### config.mk
export PLATFORM = ihp-sg13g2
export DESIGN_NAME = ddr_init_seq
export DESIGN_NICKNAME = d
export VERILOG_FILES = /design/src/rtl/ddr_init_seq.sv
export SDC_FILE = /design/constraint.sdc
export NUM_CORES = 1
export LEC_CHECK = 0
export ABC_AREA = 1
export ABC_CLOCK_PERIOD_IN_PS = 7000
export BUFFER_PORTS_ARGS = -buffer_cell sg13g2_buf_2
export CAP_MARGIN = 30
export CORE_ASPECT_RATIO = 0.7
export CORE_MARGIN = 24
export CORE_UTILIZATION = 45
export CTS_CLUSTER_SIZE = 7
export DETAILED_ROUTE_END_ITERATION = 12
export GPL_TIMING_DRIVEN = 1
export PLACE_DENSITY_LB_ADDON = 0.05
export SLEW_MARGIN = 20
export SYNTH_ARGS = -nofsm -noshare
export SYNTH_HDL_FRONTEND = slang
export SYNTH_SLANG_ARGS = --single-unit
### constraint.sdc
create_clock -name clock_t -period 7 [get_ports clock_t]
set_input_delay 0.7 -clock clock_t [delete_from_list [all_inputs] [get_ports clock_t]]
set_output_delay 0.7 -clock clock_t [all_outputs]
set_load 0.02 [all_outputs]
### src/rtl/ddr_init_seq.sv
// DDR4 power-up sequencer: reset_n/CKE timing, MR3..MR0 + ZQCL per rank over a
// valid/ready command port, plus a timing-only MR4/MR2/MR1/MR0 refresh path.
module ddr_init_seq #(
  parameter int unsigned NUM_RANKS = 1,
  parameter int unsigned RESET_CYC = 20,
  parameter int unsigned CKE_CYC   = 50,
  parameter int unsigned TXPR      = 24,
  parameter int unsigned TMRD      = 8,
  parameter int unsigned TMOD      = 24,
  parameter int unsigned TZQINIT   = 1024
) (
  input  logic        clock_t,
  input  logic        reset,
  input  logic        start,
  input  logic        cfg_update,
  input  logic [1:0]  burst_length,
  input  logic [1:0]  al_dly,
  input  logic [4:0]  cas_dly,
  input  logic [4:0]  wr_dly,
  input  logic        w_pre,
  input  logic        r_pre,
  input  logic        cmd_ready,
  output logic        ddr_reset_n,
  output logic        cke,
  output logic        cmd_valid,
  output logic [1:0]  cmd_type,
  output logic [1:0]  cmd_rank,
  output logic [2:0]  mr_sel,
  output logic [17:0] mr_data,
  output logic        busy,
  output logic        init_done
);

  typedef enum logic [3:0] {
    IDLE, RST_ASSERT, RST_RELEASE, XPR, MRS_ISSUE, MRS_WAIT, MOD_WAIT,
    ZQ_ISSUE, ZQ_WAIT, DONE, UPD_ISSUE, UPD_WAIT, UPD_MOD
  } state_t;

  typedef struct packed {
    logic [1:0] bl;
    logic [1:0] al;
    logic [4:0] cas;
    logic [4:0] wr;
    logic       w_pre;
    logic       r_pre;
  } cfg_t;

  localparam logic [1:0] CMD_NOP  = 2'd0;
  localparam logic [1:0] CMD_MRS  = 2'd1;
  localparam logic [1:0] CMD_ZQCL = 2'd2;

  localparam logic [2:0] LAST_IDX  = 3'd6;
  // MR4, MR2, MR1, MR0 are the tail of the full MR order, so updates start here
  localparam logic [2:0] UPD_FIRST = 3'd3;
  localparam logic [1:0] LAST_RANK = 2'(NUM_RANKS - 1);

  function automatic logic [31:0] wait_load(input int unsigned n);
    return (n == 0) ? '0 : 32'(n - 1);
  endfunction

  localparam logic [31:0] W_RESET = wait_load(RESET_CYC);
  localparam logic [31:0] W_CKE   = wait_load(CKE_CYC);
  localparam logic [31:0] W_XPR   = wait_load(TXPR);
  localparam logic [31:0] W_MRD   = wait_load(TMRD);
  localparam logic [31:0] W_MOD   = wait_load(TMOD);
  localparam logic [31:0] W_ZQ    = wait_load(TZQINIT);

  function automatic logic [2:0] mr_sel_of(input logic [2:0] idx);
    case (idx)
      3'd0:    return 3'd3;
      3'd1:    return 3'd6;
      3'd2:    return 3'd5;
      3'd3:    return 3'd4;
      3'd4:    return 3'd2;
      3'd5:    return 3'd1;
      default: return 3'd0;
    endcase
  endfunction

  function automatic logic [17:0] mr_data_of(input logic [2:0] idx, input cfg_t c);
    logic [17:0] v;
    v = '0;
    case (mr_sel_of(idx))
      3'd0: begin
        v[1:0] = c.bl;
        v[8:4] = c.cas;
      end
      3'd1: begin
        v[0]   = 1'b1;
        v[4:3] = c.al;
      end
      3'd2: v[7:3] = c.wr;
      3'd4: begin
        v[11] = c.r_pre;
        v[12] = c.w_pre;
      end
      default: v = '0;
    endcase
    return v;
  endfunction

  state_t      state;
  cfg_t        cfg;
  cfg_t        cfg_in;
  logic [31:0] cnt;
  logic [2:0]  idx;
  logic        wait_done;

  assign cfg_in    = '{bl: burst_length, al: al_dly, cas: cas_dly, wr: wr_dly,
                       w_pre: w_pre, r_pre: r_pre};
  assign wait_done = (cnt == '0);

  always_ff @(posedge clock_t or posedge reset) begin
    if (reset) begin
      state       <= IDLE;
      cfg         <= '0;
      cnt         <= '0;
      idx         <= '0;
      ddr_reset_n <= 1'b0;
      cke         <= 1'b0;
      cmd_valid   <= 1'b0;
      cmd_type    <= CMD_NOP;
      cmd_rank    <= '0;
      mr_sel      <= '0;
      mr_data     <= '0;
      busy        <= 1'b0;
      init_done   <= 1'b0;
    end else begin
      case (state)
        IDLE, DONE: begin
          if (start) begin
            state       <= RST_ASSERT;
            cnt         <= W_RESET;
            cfg         <= cfg_in;
            ddr_reset_n <= 1'b0;
            cke         <= 1'b0;
            busy        <= 1'b1;
            init_done   <= 1'b0;
          end else if (cfg_update && state == DONE) begin
            state     <= UPD_ISSUE;
            cfg       <= cfg_in;
            idx       <= UPD_FIRST;
            busy      <= 1'b1;
            cmd_valid <= 1'b1;
            cmd_type  <= CMD_MRS;
            cmd_rank  <= '0;
            mr_sel    <= mr_sel_of(UPD_FIRST);
            mr_data   <= mr_data_of(UPD_FIRST, cfg_in);
          end
        end

        RST_ASSERT: begin
          if (wait_done) begin
            state       <= RST_RELEASE;
            cnt         <= W_CKE;
            ddr_reset_n <= 1'b1;
          end else begin
            cnt <= cnt - 32'd1;
          end
        end

        RST_RELEASE: begin
          if (wait_done) begin
            state <= XPR;
            cnt   <= W_XPR;
            cke   <= 1'b1;
          end else begin
            cnt <= cnt - 32'd1;
          end
        end

        XPR: begin
          if (wait_done) begin
            state     <= MRS_ISSUE;
            idx       <= '0;
            cmd_valid <= 1'b1;
            cmd_type  <= CMD_MRS;
            cmd_rank  <= '0;
            mr_sel    <= mr_sel_of(3'd0);
            mr_data   <= mr_data_of(3'd0, cfg);
          end else begin
            cnt <= cnt - 32'd1;
          end
        end

        MRS_ISSUE, UPD_ISSUE: begin
          if (cmd_ready) begin
            cmd_valid <= 1'b0;
            cmd_type  <= CMD_NOP;
            if (idx == LAST_IDX) begin
              state <= (state == MRS_ISSUE) ? MOD_WAIT : UPD_MOD;
              cnt   <= W_MOD;
            end else begin
              state <= (state == MRS_ISSUE) ? MRS_WAIT : UPD_WAIT;
              cnt   <= W_MRD;
              idx   <= idx + 3'd1;
            end
          end
        end

        MRS_WAIT, UPD_WAIT: begin
          if (wait_done) begin
            state     <= (state == MRS_WAIT) ? MRS_ISSUE : UPD_ISSUE;
            cmd_valid <= 1'b1;
            cmd_type  <= CMD_MRS;
            mr_sel    <= mr_sel_of(idx);
            mr_data   <= mr_data_of(idx, cfg);
          end else begin
            cnt <= cnt - 32'd1;
          end
        end

        MOD_WAIT: begin
          if (wait_done) begin
            state     <= ZQ_ISSUE;
            cmd_valid <= 1'b1;
            cmd_type  <= CMD_ZQCL;
            mr_sel    <= '0;
            mr_data   <= '0;
          end else begin
            cnt <= cnt - 32'd1;
          end
        end

        ZQ_ISSUE: begin
          if (cmd_ready) begin
            state     <= ZQ_WAIT;
            cnt       <= W_ZQ;
            cmd_valid <= 1'b0;
            cmd_type  <= CMD_NOP;
          end
        end

        ZQ_WAIT, UPD_MOD: begin
          if (wait_done) begin
            if (cmd_rank != LAST_RANK) begin
              state     <= (state == ZQ_WAIT) ? MRS_ISSUE : UPD_ISSUE;
              idx       <= (state == ZQ_WAIT) ? 3'd0 : UPD_FIRST;
              cmd_rank  <= cmd_rank + 2'd1;
              cmd_valid <= 1'b1;
              cmd_type  <= CMD_MRS;
              mr_sel    <= mr_sel_of((state == ZQ_WAIT) ? 3'd0 : UPD_FIRST);
              mr_data   <= mr_data_of((state == ZQ_WAIT) ? 3'd0 : UPD_FIRST, cfg);
            end else begin
              state     <= DONE;
              busy      <= 1'b0;
              init_done <= 1'b1;
            end
          end else begin
            cnt <= cnt - 32'd1;
          end
        end

        default: state <= IDLE;
      endcase
    end
  end

endmodule

==> metrics.txt, run 1 <==
gp weighted congestion 0.5057; final core occ 54.01%; cell breakdown of the critical path nor2_2 > nand4_1 > nor3_2 > nand4_1 > nor3_2 > nand3_1 > nor3_2 > nand3_1 > nor3_2 > nand3_1 > buf_1 > nor2_1 > nor2b_1 > buf_1 > buf_1 > o21ai_1; cts bufs inserted 17; Clock transition at path regs 30 ps; post-route ant nets 0; Achievable Freq 299.7 MHz; drt via density 5.796; worst-margin pin slew 369.2 ps; Top Ports 51; initial antenna violation count 0; GRT Overall Usage 6.226%; Synth Flop Type dfrbpq_1; number of well taps 0; Post-CTS Setup Inserts 0; maximum root-to-sink buffer count 2; clock root buffer buf_8; minimum clock period 3336 ps; DP Worst Slack 3658 ps; HPWL Detailed 11770 um; synth top area cells dfrbpq_1 48%, nand2_1 12%, nand3_1 6.0%; failing checks max-fanout violations; Worst Skew 6.358 ps; Die Span Y 158.7 um; CP max stage delay 320 ps; outcome complete, but fails checks; CTS tree done; Post-layout nets 651; Initial Util 47.17%; latest clock arrival within the worst-skew pair 300 ps; Max-slew headroom 85.28%; Final Max Tran Viols 0; top routing layer in use Metal5; final WL 14750 um; top-area cell type share of the netlist area 47.85%; vias in the first global route 3962; first-pass GRT wire length 23680 um; synthesized area per cell 14.00 sq um; ant diodes 0; hold_buf cts 0; register area share after synthesis 47.85%; DRT Metal2 WL 6599 um; HP Class reg2reg; WS Path Type reg2reg; Area growth, synth to finish 14.50%; YS warnings 1; Num Clock Sinks 77; VDD IR max 0.007496 V; Crit Path Max Fanout 8; count leader, synth nand2_1; core area 16710 sq um; Max-Cap Viols 0; setup TNS 0 ps; # H-tree levels 4; post-CTS sizing 0; grt ovf 0; vias 3657; detailed-route wire length per cell 23.37 um; fin crit share 47.66%; 1st-iter DRT viols 117; P_leak 528.9 nW; Die Area 32730 sq um; Die Width 206.2 um; IO buf count 42; largest net degree at the start of global routing 17; max-fanout violation count 1; Synth top cells by count 135 x nand2_1, 77 x dfrbpq_1, 58 x inv_1; number of synthesized register bits 77; fillcell total 952; wire length on Metal3 7954 um; cell mode on critical path nor3_2; Rows 28; DR pass1 iterations 5; wire length on Metal4 169 um; Power per Cell Area 217.7 nW/um^2; Syn Inst Count 563; DRC Markers 0; final worst slack 3664 ps; Hold WS 285.7 ps; Cell variety after synth 29; Crit-path slowest cell nand3_1; Required @ worst endpoint 7160 ps; Worst Path Arrival 3500 ps; mapped cell area 7884 sq um; crit end category register; critical path startpoint category register; RSZ-0062 raised after global routing no; largest area contributor in the netlist dfrbpq_1; count of final setup violators 0; final hold violation count 0; fraction of layout instances using a drive strength above 1 12.52%
==> cells in the final DEF (no fill, tap or decap), types with 2 or more instances in the layout <==
cell type	count
nor2b_1	4
tielo	8
nand2_2	13
a22oi_1	3
a21o_1	5
nor2_1	57
dfrbpq_1	77
xor2_1	2
nand2_1	135
o21ai_1	40
nand4_1	5
nor3_1	12
nor3_2	4
a21oi_2	2
nor4_1	2
xnor2_1	12
nand3b_1	2
inv_1	61
nand2b_1	9
nand3_1	52
a21oi_1	28
buf_16	16
buf_1	27
buf_2	42
mux2_1	9
==> report_power, final <==
part           total, mW  internal (mW)  switching, mW
clock              0.488          0.343          0.145
sequential         0.856          0.794         0.0619
combinational      0.622          0.207          0.414
==> through the flow <==
stage / instances / area, sq um / power (mW)
after detailed placement: 611 / 8261 / 1.480
after floorplan: 570 / 7934 / 1.332
after global routing: 631 / 9027 / 2.087
after global placement: 611 / 8261 / 1.478
final: 631 / 9027 / 1.965
after CTS: 631 / 9027 / 1.978
==> registers in the layout (all words and copies together), names as in the netlist, 2 cells and up <==
signal	count
state	4
cfg	16
cnt	32
mr_sel	3
idx	3
mr_data	10
cmd_type	2
cmd_rank	2
==> area by class of cell <==
| type | count | area, sq um | share of cell area, % |
|---|---|---|---|
| tie cells | 8 | 58.06 | 0.6432 |
| inverters | 58 | 315.7 | 3.497 |
| clock inverters | 3 | 16.33 | 0.1809 |
| clock buffers | 17 | 749.3 | 8.302 |
| multi-input cells | 399 | 3538 | 39.20 |
| repair buffers | 69 | 577.0 | 6.392 |
| flip-flops and latches | 77 | 3772 | 41.79 |
==> per-layer routing <==
layer / vias to the layer above / global-route usage, %
Metal1: 1992 / -
Metal2: 1632 / 12.40
Metal5: - / 0.04279
Metal4: 2 / 0.01323
Metal3: 31 / 12.37
==> worst max-delay path: cells and delay by family, from the launching register on <==
family	cells	cell delay, ps
flip-flops	1	200
AND/OR/NAND/NOR	12	2360
AO/OA/AOI/OAI	1	120
buffers and inverters	3	510
==> final timing paths <==
| path | startpoint | endpoint | slack [ps] | cells past startpoint |
|---|---|---|---|---|
| hold reg to reg | mr_data[7] | mr_data[7] | 290 | 2 |
| hold / removal | mr_data[7] | mr_data[7] | 290 | 2 |
| max in group asynchronous | reset | cnt[17] | 5260 | 6 |
| setup reg to reg | cnt[0] | cnt[22] | 3660 | 16 |
| min in group asynchronous | reset | cke | 730 | 2 |
| setup / recovery | cnt[0] | cnt[22] | 3660 | 16 |
==> kinds of logic (layout without fill, tap and decap cells) <==
kind of cell / count (synthesis) / count (layout) / share of synthesized area [%]
AND/OR/NAND/NOR: 298 / 298 / 30.82
buffers and inverters: 86 / 147 / 7.181
AO/OA/AOI/OAI: 78 / 78 / 9.412
flip-flops: 77 / 77 / 47.85
XOR/XNOR: 14 / 14 / 2.578
multiplexers: 9 / 9 / 2.071
other: 1 / 8 / 0.09206
Power figures use the tool's default switching activity.
==> inputs of run 2 (changes only) <==
--- a/config.mk
+++ b/config.mk
@@ -6,7 +6,7 @@
 export NUM_CORES = 1
 export LEC_CHECK = 0
 export ABC_AREA = 1
-export ABC_CLOCK_PERIOD_IN_PS = 7000
+export ABC_CLOCK_PERIOD_IN_PS = 2750
 export BUFFER_PORTS_ARGS = -buffer_cell sg13g2_buf_2
 export CAP_MARGIN = 30
 export CORE_ASPECT_RATIO = 0.7
==> constraint.sdc (replaced) <==
create_clock -name clock_t -period 2.75 [get_ports clock_t]
set_input_delay 0.275 -clock clock_t [delete_from_list [all_inputs] [get_ports clock_t]]
set_output_delay 0.275 -clock clock_t [all_outputs]
set_load 0.02 [all_outputs]
==> run 2 against run 1 <==
Against the previous run:
- the flow still finishes with violations (max-fanout violations)
- total power grew to 2.6 times the previous value
- register-to-register slack lost 3400 ps
- worst setup slack got worse by 3400 ps
- flip-flop and latch count unchanged
- clock skew rose by 2.8 ps
- clock-buffer cell count is the same
- first-iteration DRC count rose by 27%
- critical path depth did not move
- core utilization grew 0.56 points
- global-route usage grew 0.13 points
- largest power group unchanged
==> metrics.txt, run 2 (synthesis gave the netlist of run 1 again) <==
Crit Path Max Fanout 8; commonest non-fill, non-tap cell in the layout nand2_1; Reg with most FFs cnt; final worst slack 280.6 ps; reg-to-reg critical path startpoint cnt[0]; Post-layout nets 661; Worst Skew 9.202 ps; gp weighted congestion 0.5041; DRC Markers 0; slack of the worst reg-to-reg path 280 ps; Worst Path Arrival 2650 ps; HPWL Detailed 11930 um; IO buf count 42; final hold violation count 0; core area 16710 sq um; Clock transition at path regs 30 ps; Max-slew headroom 86.12%; Area growth, synth to finish 15.70%; fin crit share 89.80%; VDD IR max 0.005602 V; detailed-route wire length per cell 23.43 um; first-pass GRT wire length 24180 um; grt ovf 0; outcome complete, but fails checks; clock root buffer buf_8; number of well taps 0; CP Depth 16; Crit-path slowest cell dfrbpq_1; count of final setup violators 0; Rows 28; fraction of layout instances using a drive strength above 1 13.10%; hold_buf cts 0; Finished Cell Area 9121 sq um; cell family with most CP delay simple AND/OR/NAND/NOR gates; Hold Crit Depth 3; ant diodes 0; Max-Cap Viols 0; CP max stage delay 210 ps; # H-tree levels 4; Initial Util 47.17%; vias 3770; placed cell count 617; GRT Overall Usage 6.353%; Worst Path Buf+Inv 2; Post-Layout Cell Count 641; drt via density 5.881; cell mode on critical path nor3_2; worst r2r path cells 16; WS Path Type reg2reg; Die Area 32730 sq um; Power per Cell Area 550.1 nW/um^2; Post-DP Area 8314 sq um; Die Span Y 158.7 um; critical path startpoint category register; 1st-iter DRT viols 149; hold-critical path endpoint cfg[15]; Num Clock Sinks 77; latest clock arrival within the worst-skew pair 300 ps; hold_sp burst_length[1]; cts bufs inserted 17; largest net degree at the start of global routing 17; maximum root-to-sink buffer count 2; failing checks max-fanout violations; DP Worst Slack 234.7 ps; minimum clock period 2469 ps; max-fanout violation count 1; initial antenna violation count 0; commonest cells after routing, fill and taps aside 134 x nand2_1, 77 x dfrbpq_1, 61 x inv_1; cell breakdown of the critical path nor2_2 > nand4_1 > nor3_2 > nand4_1 > nor3_2 > nand3_1 > nor3_2 > nand3_1 > nor3_2 > nand3_1 > buf_1 > a21oi_2 > nand2_2 > buf_4 > nand2_2 > nand2_1; reg-to-reg endpoint mr_data[3]; vias in the first global route 4071; P_leak 525.7 nW; final WL 15020 um; Final Max Tran Viols 0; Hold WS 144.9 ps; post-route ant nets 0; worst-margin pin slew 348.0 ps; DR pass1 iterations 4; Top Ports 51; HP Class in2reg; largest registers cnt x32, cfg x16, mr_data x10; Die Width 206.2 um; setup TNS 0 ps; Achievable Freq 405.0 MHz; CTS tree done; crit end category register; Required @ worst endpoint 2930 ps; max reg flops 32
-- run 2: power by group --
group / switching [mW] / total, mW / internal [mW]
clock network: 0.366 / 1.24 / 0.872
registers: 0.156 / 2.18 / 2.02
logic: 1.06 / 1.60 / 0.542
total: 1.58 / 5.02 / 3.43
-- run 2: tightest hold or removal path: stages --
cell and delay, ps:
buf_2 60, nand2_1 40, o21ai_1 40
-- run 2: final cells by class --
class / instances / area (sq um)
Clock buffer: 17 / 749.3
Clock inverter: 3 / 16.33
Fill cell: 947 / 7593
Inverter: 58 / 315.7
Multi-Input combinational cell: 399 / 3549
Sequential cell: 77 / 3772
Tie cell: 8 / 58.06
Timing Repair Buffer: 79 / 660.4
-- run 2: how the worst max path moves through the flow --
stage | start | endpoint
6_report | cnt[0] | mr_data[3]
3_5_place_dp | cnt[0] | mr_data[3]
4_1_cts | cnt[0] | mr_data[3]
2_1_floorplan | cnt[0] | mr_data[0]
5_1_grt | cnt[0] | mr_data[3]
3_3_place_gp | cnt[0] | mr_data[5]
-- run 2: metal layers --
| metal | global-route usage (%) | wire, um | vias to the layer above |
|---|---|---|---|
| Metal1 | - | - | 2015 |
| Metal2 | 12.78 | 6694 | 1710 |
| Metal3 | 12.57 | 8049 | 45 |
| Metal4 | 0 | 274 | 0 |
| Metal5 | 0 | 0 | - |
-- run 2: repair_timing --
action | CTS | global route
setup buffers | 0 | 4
setup endpoints to repair | 0 | 28
resized for setup | 0 | 3
-- run 2: per-stage QoR --
step / total power, mW / util [%]
2_1_floorplan: 3.391 / -
3_3_place_gp: 3.761 / 49.74
3_5_place_dp: 3.777 / 49.74
4_1_cts: 5.036 / 54.32
5_1_grt: 5.335 / 54.57
6_report: 5.017 / 54.57
==> inputs of run 3 (changes only) <==
--- a/config.mk
+++ b/config.mk
@@ -6,15 +6,15 @@
 export NUM_CORES = 1
 export LEC_CHECK = 0
 export ABC_AREA = 1
-export ABC_CLOCK_PERIOD_IN_PS = 2750
+export ABC_CLOCK_PERIOD_IN_PS = 3200
 export BUFFER_PORTS_ARGS = -buffer_cell sg13g2_buf_2
 export CAP_MARGIN = 30
 export CORE_ASPECT_RATIO = 0.7
-export CORE_MARGIN = 24
+export CORE_MARGIN = 20
 export CORE_UTILIZATION = 45
 export CTS_CLUSTER_SIZE = 7
 export DETAILED_ROUTE_END_ITERATION = 12
-export GPL_TIMING_DRIVEN = 1
+export GPL_TIMING_DRIVEN = 0
 export PLACE_DENSITY_LB_ADDON = 0.05
 export SLEW_MARGIN = 20
 export SYNTH_ARGS = -nofsm -noshare
==> constraint.sdc (replaced) <==
create_clock -name clock_t -period 3.2 [get_ports clock_t]
set_input_delay 0.32 -clock clock_t [delete_from_list [all_inputs] [get_ports clock_t]]
set_output_delay 0.32 -clock clock_t [all_outputs]
set_load 0.02 [all_outputs]
==> run 3 against run 2 <==
Against the previous run:
- the flow still finishes with violations (max-fanout violations)
- clock skew rose by 1.7 ps
- sequential power shrank 15%
- non-clock buffer count grew 26
- total power shrank 12%
- highest routed layer is now Metal5
==> metrics.txt, run 3 (synthesis gave the netlist of run 1 again) <==
launch point of the worst path cnt[0]; detailed-route wire length per cell 23.74 um; drt via density 5.846; cell breakdown of the critical path nor2_2 > nand4_1 > nor3_2 > nand4_1 > buf_2 > nor3_2 > nand3_1 > buf_4 > nor3_2 > nand3_1 > nor3_2 > nand3_1 > buf_4 > buf_1 > nand2_1 > nand2b_1 > buf_2 > buf_1 > buf_4 > buf_1 > nand3_1 > nand2_1; HP Class in2reg; Crit Path Max Fanout 8; failing checks max-fanout violations; grt ovf 0; HPWL Detailed 12260 um; worst-margin pin slew 352.7 ps; critical path startpoint category register; max-fanout violation count 1; GRT Overall Usage 7.347%; Required @ worst endpoint 3370 ps; Area growth, synth to finish 18.53%; Worst Skew 10.88 ps; final WL 15830 um; Max-slew headroom 85.93%; Crit-path slowest cell dfrbpq_1; first-pass GRT wire length 24850 um; area of the multi-input gates 3538 sq um; final hold violation count 0; largest net degree at the start of global routing 17; DR pass1 iterations 4; crit end category register; Die Area 29880 sq um; latest clock arrival within the worst-skew pair 300 ps; Power per Cell Area 474.1 nW/um^2; core area 16710 sq um; overall power 4.430 mW; Die Width 198.2 um; # H-tree levels 4; post-route ant nets 0; gp weighted congestion 0.5014; count of final setup violators 0; Max-Cap Viols 0; largest registers cnt x32, cfg x16, mr_data x10; CP max stage delay 200 ps; net switching power 1.408 mW; internal cell power 3.022 mW; fin crit share 92.15%; outcome complete, but fails checks; commonest cells after routing, fill and taps aside 135 x nand2_1, 77 x dfrbpq_1, 61 x inv_1; initial antenna violation count 0; clock root buffer buf_8; Die Span Y 150.7 um; reg-to-reg critical path startpoint cnt[0]; Achievable Freq 339.1 MHz; placed cell count 637; cts bufs inserted 17; sequential standard cell area 3772 sq um; Top Ports 51; Sw Share 31.77%; Clk network pwr share 24.1%; Reg with most FFs cnt; setup TNS 0 ps; Num Clock Sinks 77; VDD IR max 0.006632 V; WS Path Type reg2reg; Comb power frac 34.2%; minimum clock period 2949 ps; Initial Util 47.17%; Hold WS 189.2 ps; post-CTS sizing 0; DRC Markers 0; Worst Path Arrival 3120 ps; Post-Layout Cell Count 667; commonest non-fill, non-tap cell in the layout nand2_1; Post-layout nets 687; vias in the first global route 4108; ant diodes 0; Seq pwr share 41.7%; CTS tree done; Final Max Tran Viols 0; hold_sp burst_length[1]; number of well taps 0; 1st-iter DRT viols 186; maximum root-to-sink buffer count 2; fraction of layout instances using a drive strength above 1 13.49%; IO buf count 42; vias 3899; P_leak 505.5 nW; Rows 28; fillcell total 984; max reg flops 32; Clock transition at path regs 30 ps
[run 3: cell count changes in the layout (fill, tap and decap cells not counted), sizes merged]
cell,before,now
buf,96,122
[run 3: timing repair]
| item | in CTS | in global routing |
|---|---|---|
| pin swaps | 5 | 6 |
| endpoints found under the setup margin | 42 | 23 |
| setup buffers | 5 | 5 |
| hold buffers | 0 | 0 |
[run 3: worst paths after layout]
kind                              end  slack (ps)  cells past startpoint
max reg2reg                   cnt[10]         250                     22
min in group asynchronous     cnt[23]         660                      4
min reg2reg                mr_data[4]         280                      2
max                           cnt[10]         250                     22
min                           cfg[15]         190                      3
max in group asynchronous    state[3]        2210                      5
[run 3: cell type report]
cell class	instances	share of cell area, %
Buffer	28	2.680
Clock buffer	17	8.019
Clock inverter	3	0.1748
Inverter	58	3.379
Multi-Input combinational cell	399	37.86
Sequential cell	77	40.37
Tie cell	8	0.6214
Timing Repair Buffer	77	6.893
[run 3: routing by layer]
metal | vias up | routed length [um] | GRT usage (%)
Metal1 | 2067 | - | -
Metal2 | 1779 | 7108 | 15.03
Metal3 | 51 | 8487 | 14.35
Metal4 | 2 | 226 | 0
Metal5 | - | 10 | 0
[run 3: critical path: cells and delay by family (launching register included)]
| family | cells | cell delay (ps) |
|---|---|---|
| simple gates | 14 | 1630 |
| buf+inv | 8 | 970 |
| flops | 1 | 200 |
[run 3: power by group through the flow]
stage               combinational (mW)  clock [mW]  sequential, mW
floorplan                         1.05           0            1.86
global placement                  1.41           0            1.86
detailed placement                1.50           0            1.86
CTS                               1.52        1.08            1.85
global route                      1.72        1.12            1.87
finish                            1.52        1.07            1.85
[run 3: through the flow]
step	setup slack [ps]	cell area [sq um]	util, %
after floorplan	662.3	7934	-
after global routing	-5.130	9344	55.91
after global placement	104.4	8315	49.75
after detailed placement	-371.8	8497	50.84
after CTS	82.48	9301	55.64
final	251.1	9344	55.91
